### config.mk
export PLATFORM = asap7
export DESIGN_NAME = phase_sequencer_flat
export DESIGN_NICKNAME = d
export VERILOG_FILES = /design/src/rtl/phase_sequencer_pkg.sv /design/src/rtl/phase_sequencer_if.sv /design/src/rtl/phase_sequencer_phase_decode.sv /design/src/rtl/phase_sequencer.sv /design/src/flat_wrapper.sv
export SDC_FILE = /design/constraint.sdc
export NUM_CORES = 1
export LEC_CHECK = 0
export ABC_CLOCK_PERIOD_IN_PS = 470
export BUFFER_PORTS_ARGS = -buffer_cell BUFx2_ASAP7_75t_R
export CAP_MARGIN = 20
export CORE_MARGIN = 1
export CORE_UTILIZATION = 30
export CORNER = TC
export DETAILED_ROUTE_END_ITERATION = 10
export GPL_TIMING_DRIVEN = 1
export PLACE_DENSITY_LB_ADDON = 0.3
export SLEW_MARGIN = 10
export SYNTH_ARGS = -nofsm -noshare
export SYNTH_HDL_FRONTEND = slang
export SYNTH_SLANG_ARGS = --single-unit
### constraint.sdc
# times in ps, capacitances in fF
create_clock -name clk -period 470 [get_ports clk]
set_input_delay 23.5 -clock clk [delete_from_list [all_inputs] [get_ports clk]]
set_output_delay 23.5 -clock clk [all_outputs]
set_load 2 [all_outputs]
### src/rtl/phase_sequencer_pkg.sv
// Shared types and constants for the phase sequencer block.
// Latency: n/a (types and constants only).
// Backpressure: n/a.
package phase_sequencer_pkg;

  localparam int PHASE_W = 6;
  localparam logic [PHASE_W-1:0] LAST_PHASE = 6'd63;

  typedef enum logic [1:0] {
    IDLE = 2'd0,
    RUN  = 2'd1,
    HOLD = 2'd2
  } state_t;

endpackage

### src/rtl/phase_sequencer_if.sv
// Handshake and phase-control bundle between the sequencer and its MAC/consumer side.
// Latency: n/a (wires only).
// Backpressure: out_ready from the consumer holds the result; in_ready gates samples.
interface phase_sequencer_if;
  import phase_sequencer_pkg::*;

  logic               clk_enable;
  logic               in_valid;
  logic               in_ready;
  logic [PHASE_W-1:0] current_count;
  logic               busy;
  logic               acc_clear;
  logic               acc_enable;
  logic               out_valid;
  logic               out_ready;

  // Sequencer side.
  modport master (
    input  clk_enable,
    input  in_valid,
    input  out_ready,
    output in_ready,
    output current_count,
    output busy,
    output acc_clear,
    output acc_enable,
    output out_valid
  );

  // Producer/consumer/datapath side.
  modport slave (
    output clk_enable,
    output in_valid,
    output out_ready,
    input  in_ready,
    input  current_count,
    input  busy,
    input  acc_clear,
    input  acc_enable,
    input  out_valid
  );

endinterface

### src/rtl/phase_sequencer_phase_decode.sv
// Decodes first and last phase of a frame, qualified by the phase-advance enable.
// Latency: combinational, zero cycles.
// Backpressure: none; pure decode.
module phase_sequencer_phase_decode
  import phase_sequencer_pkg::*;
(
  input  logic [PHASE_W-1:0] count,
  input  logic               enable,
  output logic               phase_0,
  output logic               phase_63
);

  assign phase_0  = enable & (count == '0);
  assign phase_63 = enable & (count == LAST_PHASE);

endmodule

### src/rtl/phase_sequencer.sv
// Steps a 64-phase MAC frame per accepted sample and hands the result to a consumer.
// Latency: 64 enabled cycles + 1 clk from sample acceptance to out_valid.
// Backpressure: result held in HOLD until out_ready; no sample accepted while RUN or held.
module phase_sequencer
  import phase_sequencer_pkg::*;
#(
  parameter int NUM_PHASES = 64
) (
  input  logic               clk,
  input  logic               reset_n,
  phase_sequencer_if.master  seq
);

  // The counter width fixes the frame length; any other phase count cannot be built.
  if (NUM_PHASES != (1 << PHASE_W)) begin : g_num_phases_check
    $error("phase_sequencer: NUM_PHASES must be 64");
  end

  state_t             state;
  state_t             state_next;
  logic [PHASE_W-1:0] count;
  logic [PHASE_W-1:0] count_next;
  logic               armed;
  logic               phase_0;
  logic               phase_63;

  logic in_ready;
  logic busy;
  logic out_valid;
  logic acc_clear;
  logic acc_enable;

  phase_sequencer_phase_decode u_phase_decode (
    .count    (count),
    .enable   (seq.clk_enable),
    .phase_0  (phase_0),
    .phase_63 (phase_63)
  );

  // State, phase counter and the post-reset arm flag (keeps in_ready low until the first edge).
  always_ff @(posedge clk or negedge reset_n) begin
    if (!reset_n) begin
      state <= IDLE;
      count <= '0;
      armed <= 1'b0;
    end else begin
      state <= state_next;
      count <= count_next;
      armed <= 1'b1;
    end
  end

  // Next-state, counter update and handshake/datapath controls.
  always_comb begin
    state_next = state;
    count_next = count;
    in_ready   = 1'b0;
    busy       = 1'b0;
    out_valid  = 1'b0;
    acc_clear  = 1'b0;
    acc_enable = 1'b0;
    case (state)
      IDLE: begin
        in_ready   = armed;
        count_next = '0;
        if (seq.in_valid && armed) begin
          state_next = RUN;
        end
      end
      RUN: begin
        busy       = 1'b1;
        acc_enable = seq.clk_enable;
        acc_clear  = phase_0;
        if (seq.clk_enable) begin
          // 63 + 1 wraps to 0 in six bits, ready for the next frame.
          count_next = count + PHASE_W'(1);
        end
        if (phase_63) begin
          state_next = HOLD;
        end
      end
      HOLD: begin
        out_valid  = 1'b1;
        count_next = '0;
        if (seq.out_ready) begin
          // Taking a new sample in the same cycle the result drains avoids an IDLE bubble.
          in_ready   = 1'b1;
          state_next = seq.in_valid ? RUN : IDLE;
        end
      end
      default: begin
        state_next = IDLE;
        count_next = '0;
      end
    endcase
  end

  assign seq.in_ready      = in_ready;
  assign seq.busy          = busy;
  assign seq.out_valid     = out_valid;
  assign seq.acc_clear     = acc_clear;
  assign seq.acc_enable    = acc_enable;
  assign seq.current_count = count;

endmodule

### src/flat_wrapper.sv
// flat-port wrapper written by rule: the top's interface ports become plain ports
module phase_sequencer_flat import phase_sequencer_pkg::*;
#(
  parameter int NUM_PHASES = 64
)
  (clk, reset_n, seq_clk_enable, seq_in_valid, seq_out_ready, seq_in_ready, seq_current_count, seq_busy, seq_acc_clear, seq_acc_enable, seq_out_valid);
  phase_sequencer_if seq_i ();
  input  logic clk;
  input  logic reset_n;
  input wire logic [$bits(seq_i.clk_enable)-1:0] seq_clk_enable;
  input wire logic [$bits(seq_i.in_valid)-1:0] seq_in_valid;
  input wire logic [$bits(seq_i.out_ready)-1:0] seq_out_ready;
  output wire logic [$bits(seq_i.in_ready)-1:0] seq_in_ready;
  output wire logic [$bits(seq_i.current_count)-1:0] seq_current_count;
  output wire logic [$bits(seq_i.busy)-1:0] seq_busy;
  output wire logic [$bits(seq_i.acc_clear)-1:0] seq_acc_clear;
  output wire logic [$bits(seq_i.acc_enable)-1:0] seq_acc_enable;
  output wire logic [$bits(seq_i.out_valid)-1:0] seq_out_valid;
  assign seq_i.clk_enable = seq_clk_enable;
  assign seq_i.in_valid = seq_in_valid;
  assign seq_i.out_ready = seq_out_ready;
  assign seq_in_ready = seq_i.in_ready;
  assign seq_current_count = seq_i.current_count;
  assign seq_busy = seq_i.busy;
  assign seq_acc_clear = seq_i.acc_clear;
  assign seq_acc_enable = seq_i.acc_enable;
  assign seq_out_valid = seq_i.out_valid;
  phase_sequencer #(.NUM_PHASES(NUM_PHASES)) u_core (.clk(clk), .reset_n(reset_n), .seq(seq_i));
endmodule
==> flow_summary.yaml, run 1 <==
status:
  status: "finished clean"
cts:
  cts_buffer_depth: 2
  numCtsBuffers: 3
  clkSinkCount: 9
  clk_latency_ps: 39
  cts-resized-gates: 0
  clk_pin_slew_worst_paths_ps: 18
  cts_tree: "done"
  h-tree-depth: 1
  clock-root-buffer: "BUFx2"
yosys:
  ys_types: 19
  synth-seq-cells: 9
  synthTopCellsByArea: "DFFASRHQNx1, AND2x2, INVx1"
  yosysMostFrequentCell: "INVx1"
  syn-instance-count: 51
  syn_avg_cell_area_um2: 0.1381
  synthFlopType: "DFFASRHQNx1"
  ys_warn_count: 1
  yosysTopAreaCellShare_pct: 48.45
  synthTopCellsByCount: "INVx1, DFFASRHQNx1, AND2x2"
  yosys.area.top_type: "DFFASRHQNx1"
  async_flop_share_pct: 100.0
  netlist_area_um2: 7.042
  seq_area_frac_synth_pct: 48.45
worst_setup_path:
  rrSetupSlack_ps: 260
  cp.required_ps: 447
  arrival_ps: 226
  worstSetupEndpoint: "seq_acc_clear"
  crit_type: "reg2out"
  rr_startpoint: "u_core.seq.current_count[0]"
  crit_path_top_delay_cell: "DFFASRHQNx1"
  r2r_cells: 4
  reg2reg_to: "u_core.seq.current_count[5]"
  crit_path_start: "u_core.state[0]"
  slowest_delay_ps: 71
  crit_path_cell_trace: "INVx1, AND3x1, AND4x1, BUFx2"
  end_kind: "output port"
  start_kind: "flop"
  crit_fanout: 4
grt:
  use_m4_pct: 2.144
  grt_pass1_wl_um: 231
  grt_max_degree: 10
  busiest_layer: "M3"
  use_m2_pct: 7.254
  track_usage_pct: 4.017
  grt_pass1_vias: 563
  m3_usage_pct: 7.269
  grt_overflow: 0
timing:
  relSlewSlack_pct: 83.91
  layout_min_cycle_time_ps: 249.2
  hold_viol: 0
  fin_ws_ps: 220.8
  skew_ps: 2.010
  rsz0062_at_grt: "no"
  worst_pin_slew_ps: 51.48
  setup_viol: 0
  max_freq_mhz: 4012
  setup_tns_ps: 0
  maxSlewViolCount: 0
  finalCritPeriodShare_pct: 53.03
hold_path:
  hold_path_class: "in2reg"
die:
  fp.dieH_um: 6.844
  die_x_um: 6.844
  ios: 16
  initial_core_util_pct: 31.92
  coreArea_um2: 22.06
  dieArea_um2: 46.84
  core.rowCount: 17
placement:
  hpwl_um: 110.5
  routabilityCongestion: 0.5037
  place_area_um2: 9.521
  pre_cts_ws_ps: 261.1
  io_buffer_count: 15
final_layout:
  finish.utilization_pct: 45.14
  num_antenna_cells: 0
  area_delta_synth_final_pct: 41.41
  design_area_um2: 9.958
  fin_nets: 87
  drive_gt1_share_pct: 41.98
pwr:
  pwr_density_cell_nw_per_um2: 11840
  total_power_uw: 117.9
  peakVddDrop_mv: 3.170
  cellLeakagePower_nw: 6.687
route:
  routed_wl_um: 141
  firstDrtPassIters: 2
  via_per_inst: 5.061
  post-route-drc-count: 0
  wl_per_cell_um: 1.226
  vias: 582
  first_iter_violations: 4
  ant_nets: 0
run:
  max_cap_viol_count: 0
==> power by group <==
part	total, mW	internal [mW]	switching [mW]
Combinational	0.0568	0.0305	0.0263
Sequential	0.0447	0.0342	0.0105
Clock	0.0164	0.00859	0.00785
Total	0.118	0.0732	0.0446
==> routing by layer <==
layer	up-vias	wire length, um
M1	213	-
M2	318	50
M3	35	65
M4	16	14
M5	0	11
M6	0	0
M7	-	0
==> flip-flops by register name (all words and copies together) (netlist names) <==
signal and cells:
u_core.armed 1, u_core.state 2, u_core.seq.current_count 6
==> worst min-delay path by stage <==
stage | end | start | cells past startpoint | slack (ps)
after floorplan | u_core.armed | reset_n | 0 | 2
after global placement | u_core.armed | reset_n | 1 | 25
after detailed placement | u_core.seq.current_count[3] | reset_n | 1 | 25
after CTS | u_core.state[1] | seq_out_ready | 3 | 10
after global routing | u_core.state[1] | seq_out_ready | 3 | 10
final | u_core.state[1] | seq_out_ready | 3 | 11
==> cell type report <==
class	count	area, um2
Fill cell	137	12.10
Timing Repair Buffer	17	1.239
Clock buffer	4	0.2916
Tie cell	10	0.4374
Inverter	10	0.4374
Multi-Input combinational cell	31	3.149
Tap cell	34	0.9914
Sequential cell	9	3.412
==> metrics by stage <==
| step | std cells | hold slack (ps) |
|---|---|---|
| after CTS | 115 | 10.11 |
| final | 115 | 11.21 |
| after detailed placement | 109 | 25.49 |
| after global placement | 109 | 25.29 |
| after floorplan | 60 | 2.337 |
| after global routing | 115 | 9.635 |
==> what timing repair did <==
action	CTS	global route
hold endpoints to repair	9	0
setup buffers	0	0
hold buffers	2	0
==> worst max-delay path, delay by kind of cell (launching register included) <==
family                 cells  cell delay, ps
buffers and inverters      2              48
and+or+nand+nor            2              66
DFF                        1              71
==> layout by cell type, fill, tap and decap left out <==
cell,synthesis,layout
OR2x2,2,2
OR3x1,2,2
AND4x1,1,1
OR5x1,1,1
AO21x1,3,3
AND2x2,5,5
AND4x2,1,1
NAND2x1,2,2
OA21x2,3,3
OR3x2,1,1
BUFx2,0,21
AND3x1,4,4
AO32x1,1,1
INVx1,10,10
OR4x1,1,1
XNOR2x1,2,2
DFFASRHQNx1,9,9
TIEHIx1,1,10
AND2x4,1,1
OAI21x1,1,1
==> cells by family (layout without fill, tap and decap cells) <==
family / Yosys count / in the layout / share of synthesized area, %
other: 1 / 10 / 0.6211
xor gates and xnor gates: 2 / 2 / 4.969
DFF: 9 / 9 / 48.45
buffers and inverters: 10 / 31 / 6.211
AOI/OAI and AO/OA: 8 / 8 / 11.39
and+or+nand+nor: 21 / 21 / 28.36
No activity file was read; power rests on OpenSTA's default activity.
==> run 2, diff against run 1 <==
--- a/config.mk
+++ b/config.mk
@@ -5,7 +5,8 @@
 export SDC_FILE = /design/constraint.sdc
 export NUM_CORES = 1
 export LEC_CHECK = 0
-export ABC_CLOCK_PERIOD_IN_PS = 470
+export ABC_AREA = 1
+export ABC_CLOCK_PERIOD_IN_PS = 250
 export BUFFER_PORTS_ARGS = -buffer_cell BUFx2_ASAP7_75t_R
 export CAP_MARGIN = 20
 export CORE_MARGIN = 1
==> constraint.sdc (replaced) <==
# times in ps, capacitances in fF
create_clock -name clk -period 250 [get_ports clk]
set_input_delay 12.5 -clock clk [delete_from_list [all_inputs] [get_ports clk]]
set_output_delay 12.5 -clock clk [all_outputs]
set_load 2 [all_outputs]
==> flow_summary.yaml, run 2 <==
worst_setup_path:
  crit_path_top_delay_cell: "DFFASRHQNx1"
  cp.required_ps: 238
  rr_startpoint: "u_core.state[1]"
  end_kind: "output port"
  crit_type: "reg2out"
  start_kind: "flop"
  arrival_ps: 223
  slowest_delay_ps: 81
  crit_fanout: 5
  crit_path_cell_trace: "INVx3, AND3x4, AND3x1, BUFx2"
  r2r_cells: 5
  reg2reg_to: "u_core.seq.current_count[0]"
  rrSetupSlack_ps: 49
die:
  dieArea_um2: 53.95
  ios: 16
  core.rowCount: 19
  initial_core_util_pct: 31.58
  coreArea_um2: 27.15
  fp.dieH_um: 7.345
  die_x_um: 7.345
yosys:
  seq_area_frac_synth_pct: 39.80
  synth-seq-cells: 9
  synthTopCellsByArea: "DFFASRHQNx1, NOR2x1, NAND2x1"
  ys_types: 23
  yosysMostFrequentCell: "INVx1"
  syn-instance-count: 63
  syn_avg_cell_area_um2: 0.1361
  netlist_area_um2: 8.573
  async_flop_share_pct: 100.0
  ys_warn_count: 1
  synthFlopType: "DFFASRHQNx1"
  synthTopCellsByCount: "INVx1, DFFASRHQNx1, NOR2x1"
  yosysTopAreaCellShare_pct: 39.80
  yosys.area.top_type: "DFFASRHQNx1"
route:
  routed_wl_um: 155
  via_per_inst: 4.687
  ant_nets: 0
  first_iter_violations: 3
  firstDrtPassIters: 2
  post-route-drc-count: 0
  vias: 628
  wl_per_cell_um: 1.157
timing:
  relSlewSlack_pct: 81.88
  holdWs_ps: 9.607
  maxSlewViolCount: 0
  skew_ps: 2.664
  max_freq_mhz: 4248
  setup_viol: 0
  rsz0062_at_grt: "no"
  finalCritPeriodShare_pct: 94.16
  hold_viol: 0
  layout_min_cycle_time_ps: 235.4
  worst_pin_slew_ps: 58.00
  setup_tns_ps: 0
cts:
  clock-root-buffer: "BUFx2"
  cts-resized-gates: 0
  h-tree-depth: 1
  clkSinkCount: 9
  cts_tree: "done"
  cts_buffer_depth: 2
  clk_latency_ps: 40
  clk_pin_slew_worst_paths_ps: 18
  numCtsBuffers: 3
grt:
  grt_pass1_wl_um: 259
  grt_overflow: 0
  track_usage_pct: 3.904
  grt_pass1_vias: 632
  grt_max_degree: 10
hold_path:
  whs_path_depth: 5
  hold_path_class: "in2reg"
  worstHoldStart: "seq_out_ready"
  min_to: "u_core.state[0]"
status:
  status: "finished clean"
placement:
  hpwl_um: 117.7
  io_buffer_count: 15
  routabilityCongestion: 0.4630
final_layout:
  n_fill_cell: 150
  fin_nets: 102
  num_antenna_cells: 0
  ff_latch_area_um2: 3.412
  area_delta_synth_final_pct: 38.27
  multiInputGateArea_um2: 4.374
  drive_gt1_share_pct: 41.67
  layout_common_cells: "BUFx2, INVx1, TIEHIx1"
  final_common_cell: "BUFx2"
  largest_reg_flops: 6
run:
  max_cap_viol_count: 0
pwr:
  total_power_uw: 156.7
  cellLeakagePower_nw: 8.431
  pwr_density_cell_nw_per_um2: 13220
  peakVddDrop_mv: 6.353
-- run 2: changes by cell type in the layout (fill, tap and decap cells not counted), sizes merged, moves of 2 or more --
| cell | change |
|---|---|
| INV | +3 |
| AND2 | -3 |
| OA21 | -3 |
| NAND2 | +5 |
| BUF | +4 |
| XNOR2 | -2 |
| AOI21 | +3 |
| OAI21 | +2 |
| NOR2 | +10 |
| OR2 | -2 |
| OR3 | -3 |
-- run 2: how the worst max path moves through the flow --
stage	startpoint	end	cells after the start
after floorplan	u_core.state[1]	u_core.seq.current_count[0]	4
after detailed placement	u_core.state[1]	seq_in_ready	4
after global placement	u_core.state[1]	seq_in_ready	4
final	u_core.state[0]	seq_acc_clear	4
after global routing	u_core.state[0]	seq_acc_clear	4
after CTS	u_core.state[1]	seq_in_ready	4
-- run 2: per-layer routing --
layer  global-route usage (%)  wire (um)  up-vias
M2                      7.709         57      336
M7                          0          0        -
M4                      1.610         12       13
M5                      2.140          8        0
M1                          -          -      250
M3                      7.716         76       29
M6                          0          0        0
-- run 2: repair_timing --
| item | CTS | global route |
|---|---|---|
| hold buffers | 3 | 0 |
| setup buffers | 0 | 3 |
| setup endpoints to repair | 0 | 1 |
| hold endpoints to repair | 9 | 0 |
-- run 2: cells by family after synthesis --
logic type      after synthesis  synth area share, %
simple gates                 27                34.35
buf+inv                      14                8.673
compound gates               12                16.67
flops                         9                39.80
other cells                   1               0.5102
-- run 2: stage by stage --
step	util (%)	setup slack [ps]	cells	instance area, um2
4_1_cts	42.70	4.203	131	11.59
5_1_grt	43.66	9.292	134	11.85
3_3_place_gp	40.82	53.36	124	11.08
3_5_place_dp	40.82	49.89	124	11.08
6_report	43.66	14.60	134	11.85
2_1_floorplan	-	60.64	72	8.967
-- run 2: power by group --
| part | switching [mW] | leakage [nW] | internal [mW] |
|---|---|---|---|
| clock | 0.0158 | 0.273 | 0.0162 |
| combinational | 0.0438 | 6.80 | 0.0332 |
| sequential | 0.00985 | 1.36 | 0.0378 |
| total | 0.0695 | 8.43 | 0.0872 |
-- run 2: worst max-delay path: cells and delay by family (launching register included) --
kind	cells	cell delay (ps)
and+or+nand+nor	2	55
buffers and inverters	2	47
DFF	1	81
-- run 2: layout make-up --
class | instances | share of cell area [%]
tie cells | 10 | 3.690
multi-input cells | 39 | 36.90
well taps | 38 | 9.348
flip-flops and latches | 9 | 28.78
clock buffers | 4 | 2.460
inverters | 13 | 5.535
repair buffers | 21 | 13.28
==> run 3, diff against run 2 <==
--- a/config.mk
+++ b/config.mk
@@ -9,6 +9,7 @@
 export ABC_CLOCK_PERIOD_IN_PS = 250
 export BUFFER_PORTS_ARGS = -buffer_cell BUFx2_ASAP7_75t_R
 export CAP_MARGIN = 20
+export CORE_ASPECT_RATIO = 1.1
 export CORE_MARGIN = 1
 export CORE_UTILIZATION = 30
 export CORNER = TC
==> flow_summary.yaml, run 3 (synthesis gave the netlist of run 2 again) <==
status:
  status: "finished clean"
die:
  core.rowCount: 20
  coreArea_um2: 27.12
  initial_core_util_pct: 31.61
  dieArea_um2: 53.97
  ios: 16
  die_x_um: 7.096
  fp.dieH_um: 7.606
pwr:
  pwr-share-seq_pct: 31.1
  peakVddDrop_mv: 5.693
  switchingPower_uw: 67.08
  pwr_density_cell_nw_per_um2: 13050
  p_int_uw: 87.26
  clockPowerShare_pct: 19.8
  total_power_uw: 154.3
  cellLeakagePower_nw: 8.222
  pwr-share-comb_pct: 49.1
  p_sw_share_pct: 43.46
hold_path:
  whs_path_depth: 5
  min_to: "u_core.state[0]"
  hold_path_class: "in2reg"
  worstHoldStart: "seq_out_ready"
worst_setup_path:
  rr_startpoint: "u_core.seq.current_count[0]"
  slowest_delay_ps: 80
  cp_top_family: "flip-flops"
  reg2reg_to: "u_core.seq.current_count[2]"
  crit_type: "reg2out"
  crit_path_cell_trace: "INVx3, AND3x4, AND3x1, BUFx2"
  crit_fanout: 5
  crit_buf_inv: 2
  r2r_cells: 4
  start_kind: "flop"
  rrSetupSlack_ps: 55
  end_kind: "output port"
  cp.required_ps: 238
  arrival_ps: 220
  crit_path_top_delay_cell: "DFFASRHQNx1"
grt:
  grt_overflow: 0
  m3_usage_pct: 7.027
  use_m2_pct: 6.356
  grt_pass1_wl_um: 239
  use_m4_pct: 1.245
  grt_pass1_vias: 615
  grt_max_degree: 10
  track_usage_pct: 3.509
  busiest_layer: "M3"
final_layout:
  design_area_um2: 11.82
  fin_cells: 135
  area_delta_synth_final_pct: 37.93
  layout_common_cells: "BUFx2, INVx1, TIEHIx1"
  final_common_cell: "BUFx2"
  largest_reg_flops: 6
  drive_gt1_share_pct: 41.05
  num_antenna_cells: 0
  fin_nets: 101
timing:
  relSlewSlack_pct: 82.18
  holdWs_ps: 10.35
  skew_ps: 2.520
  maxSlewViolCount: 0
  finalCritPeriodShare_pct: 93.00
  layout_min_cycle_time_ps: 232.5
  hold_viol: 0
  setup_tns_ps: 0
  setup_viol: 0
  worst_pin_slew_ps: 57.02
  max_freq_mhz: 4301
  rsz0062_at_grt: "no"
cts:
  cts-resized-gates: 0
  clk_pin_slew_worst_paths_ps: 17
  cts_tree: "done"
  cts_buffer_depth: 2
  h-tree-depth: 1
  clock-root-buffer: "BUFx2"
  clk_latency_ps: 38
  numCtsBuffers: 3
  clkSinkCount: 9
run:
  max_cap_viol_count: 0
route:
  vias: 591
  routed_wl_um: 136
  post-route-drc-count: 0
  via_per_inst: 4.378
  firstDrtPassIters: 2
  wl_per_cell_um: 1.007
  ant_nets: 0
  first_iter_violations: 9
placement:
  place_area_um2: 11.14
  routabilityCongestion: 0.4568
  io_buffer_count: 15
  place_inst: 126
  hpwl_um: 118.1
[run 3: cell count changes in the layout (fill, tap and decap cells not counted)]
cell,previous run,this run
BUFx3,3,2
[run 3: stage by stage]
step                      worst slack (ps)  util [%]
final                                17.51     43.60
after detailed placement             50.10     41.08
after floorplan                      60.64         -
after global routing                 8.434     43.60
after CTS                            4.099     42.96
after global placement               52.93     41.08
[run 3: worst max path at each step]
stage                                from                     endpoint  cells after the start
after global placement    u_core.state[1]                 seq_in_ready                      4
after floorplan           u_core.state[1]  u_core.seq.current_count[0]                      4
final                     u_core.state[0]                seq_acc_clear                      4
after CTS                 u_core.state[1]                 seq_in_ready                      4
after global routing      u_core.state[0]                seq_acc_clear                      4
after detailed placement  u_core.state[1]                 seq_in_ready                      4
[run 3: final cells by class]
| type | count | area, um2 |
|---|---|---|
| clock buffer | 4 | 0.2916 |
| tie | 10 | 0.4374 |
| inverter | 13 | 0.6561 |
| multi-input combinational | 39 | 4.374 |
| fill | 150 | 15.29 |
| sequential | 9 | 3.412 |
| timing repair buffer | 20 | 1.487 |
| tap | 40 | 1.166 |
[run 3: metal layers]
metal	share of wire [%]	wire length, um
M6	0	0
M2	36	49
M3	51	70
M7	0	0
M5	7.4	10
M4	4.4	6
[run 3: what timing repair did]
action                                  in CTS  in global routing
hold endpoints to repair                     9                  0
endpoints found under the setup margin       0                  1
hold buffers                                 3                  0
setup buffers                                0                  2
[run 3: power groups by stage]
stage / registers [mW] / clock network, mW / logic [mW]
2_1_floorplan: 0.0481 / 0 / 0.0590
3_3_place_gp: 0.0490 / 0 / 0.0759
3_5_place_dp: 0.0489 / 0 / 0.0760
4_1_cts: 0.0481 / 0.0315 / 0.0771
5_1_grt: 0.0483 / 0.0339 / 0.0799
6_report: 0.0480 / 0.0305 / 0.0758
[run 3: worst register-to-register path, delay by kind of cell, from the launching register on]
kind	cells	stage delay [ps]
and+or+nand+nor	4	105
DFF	1	74
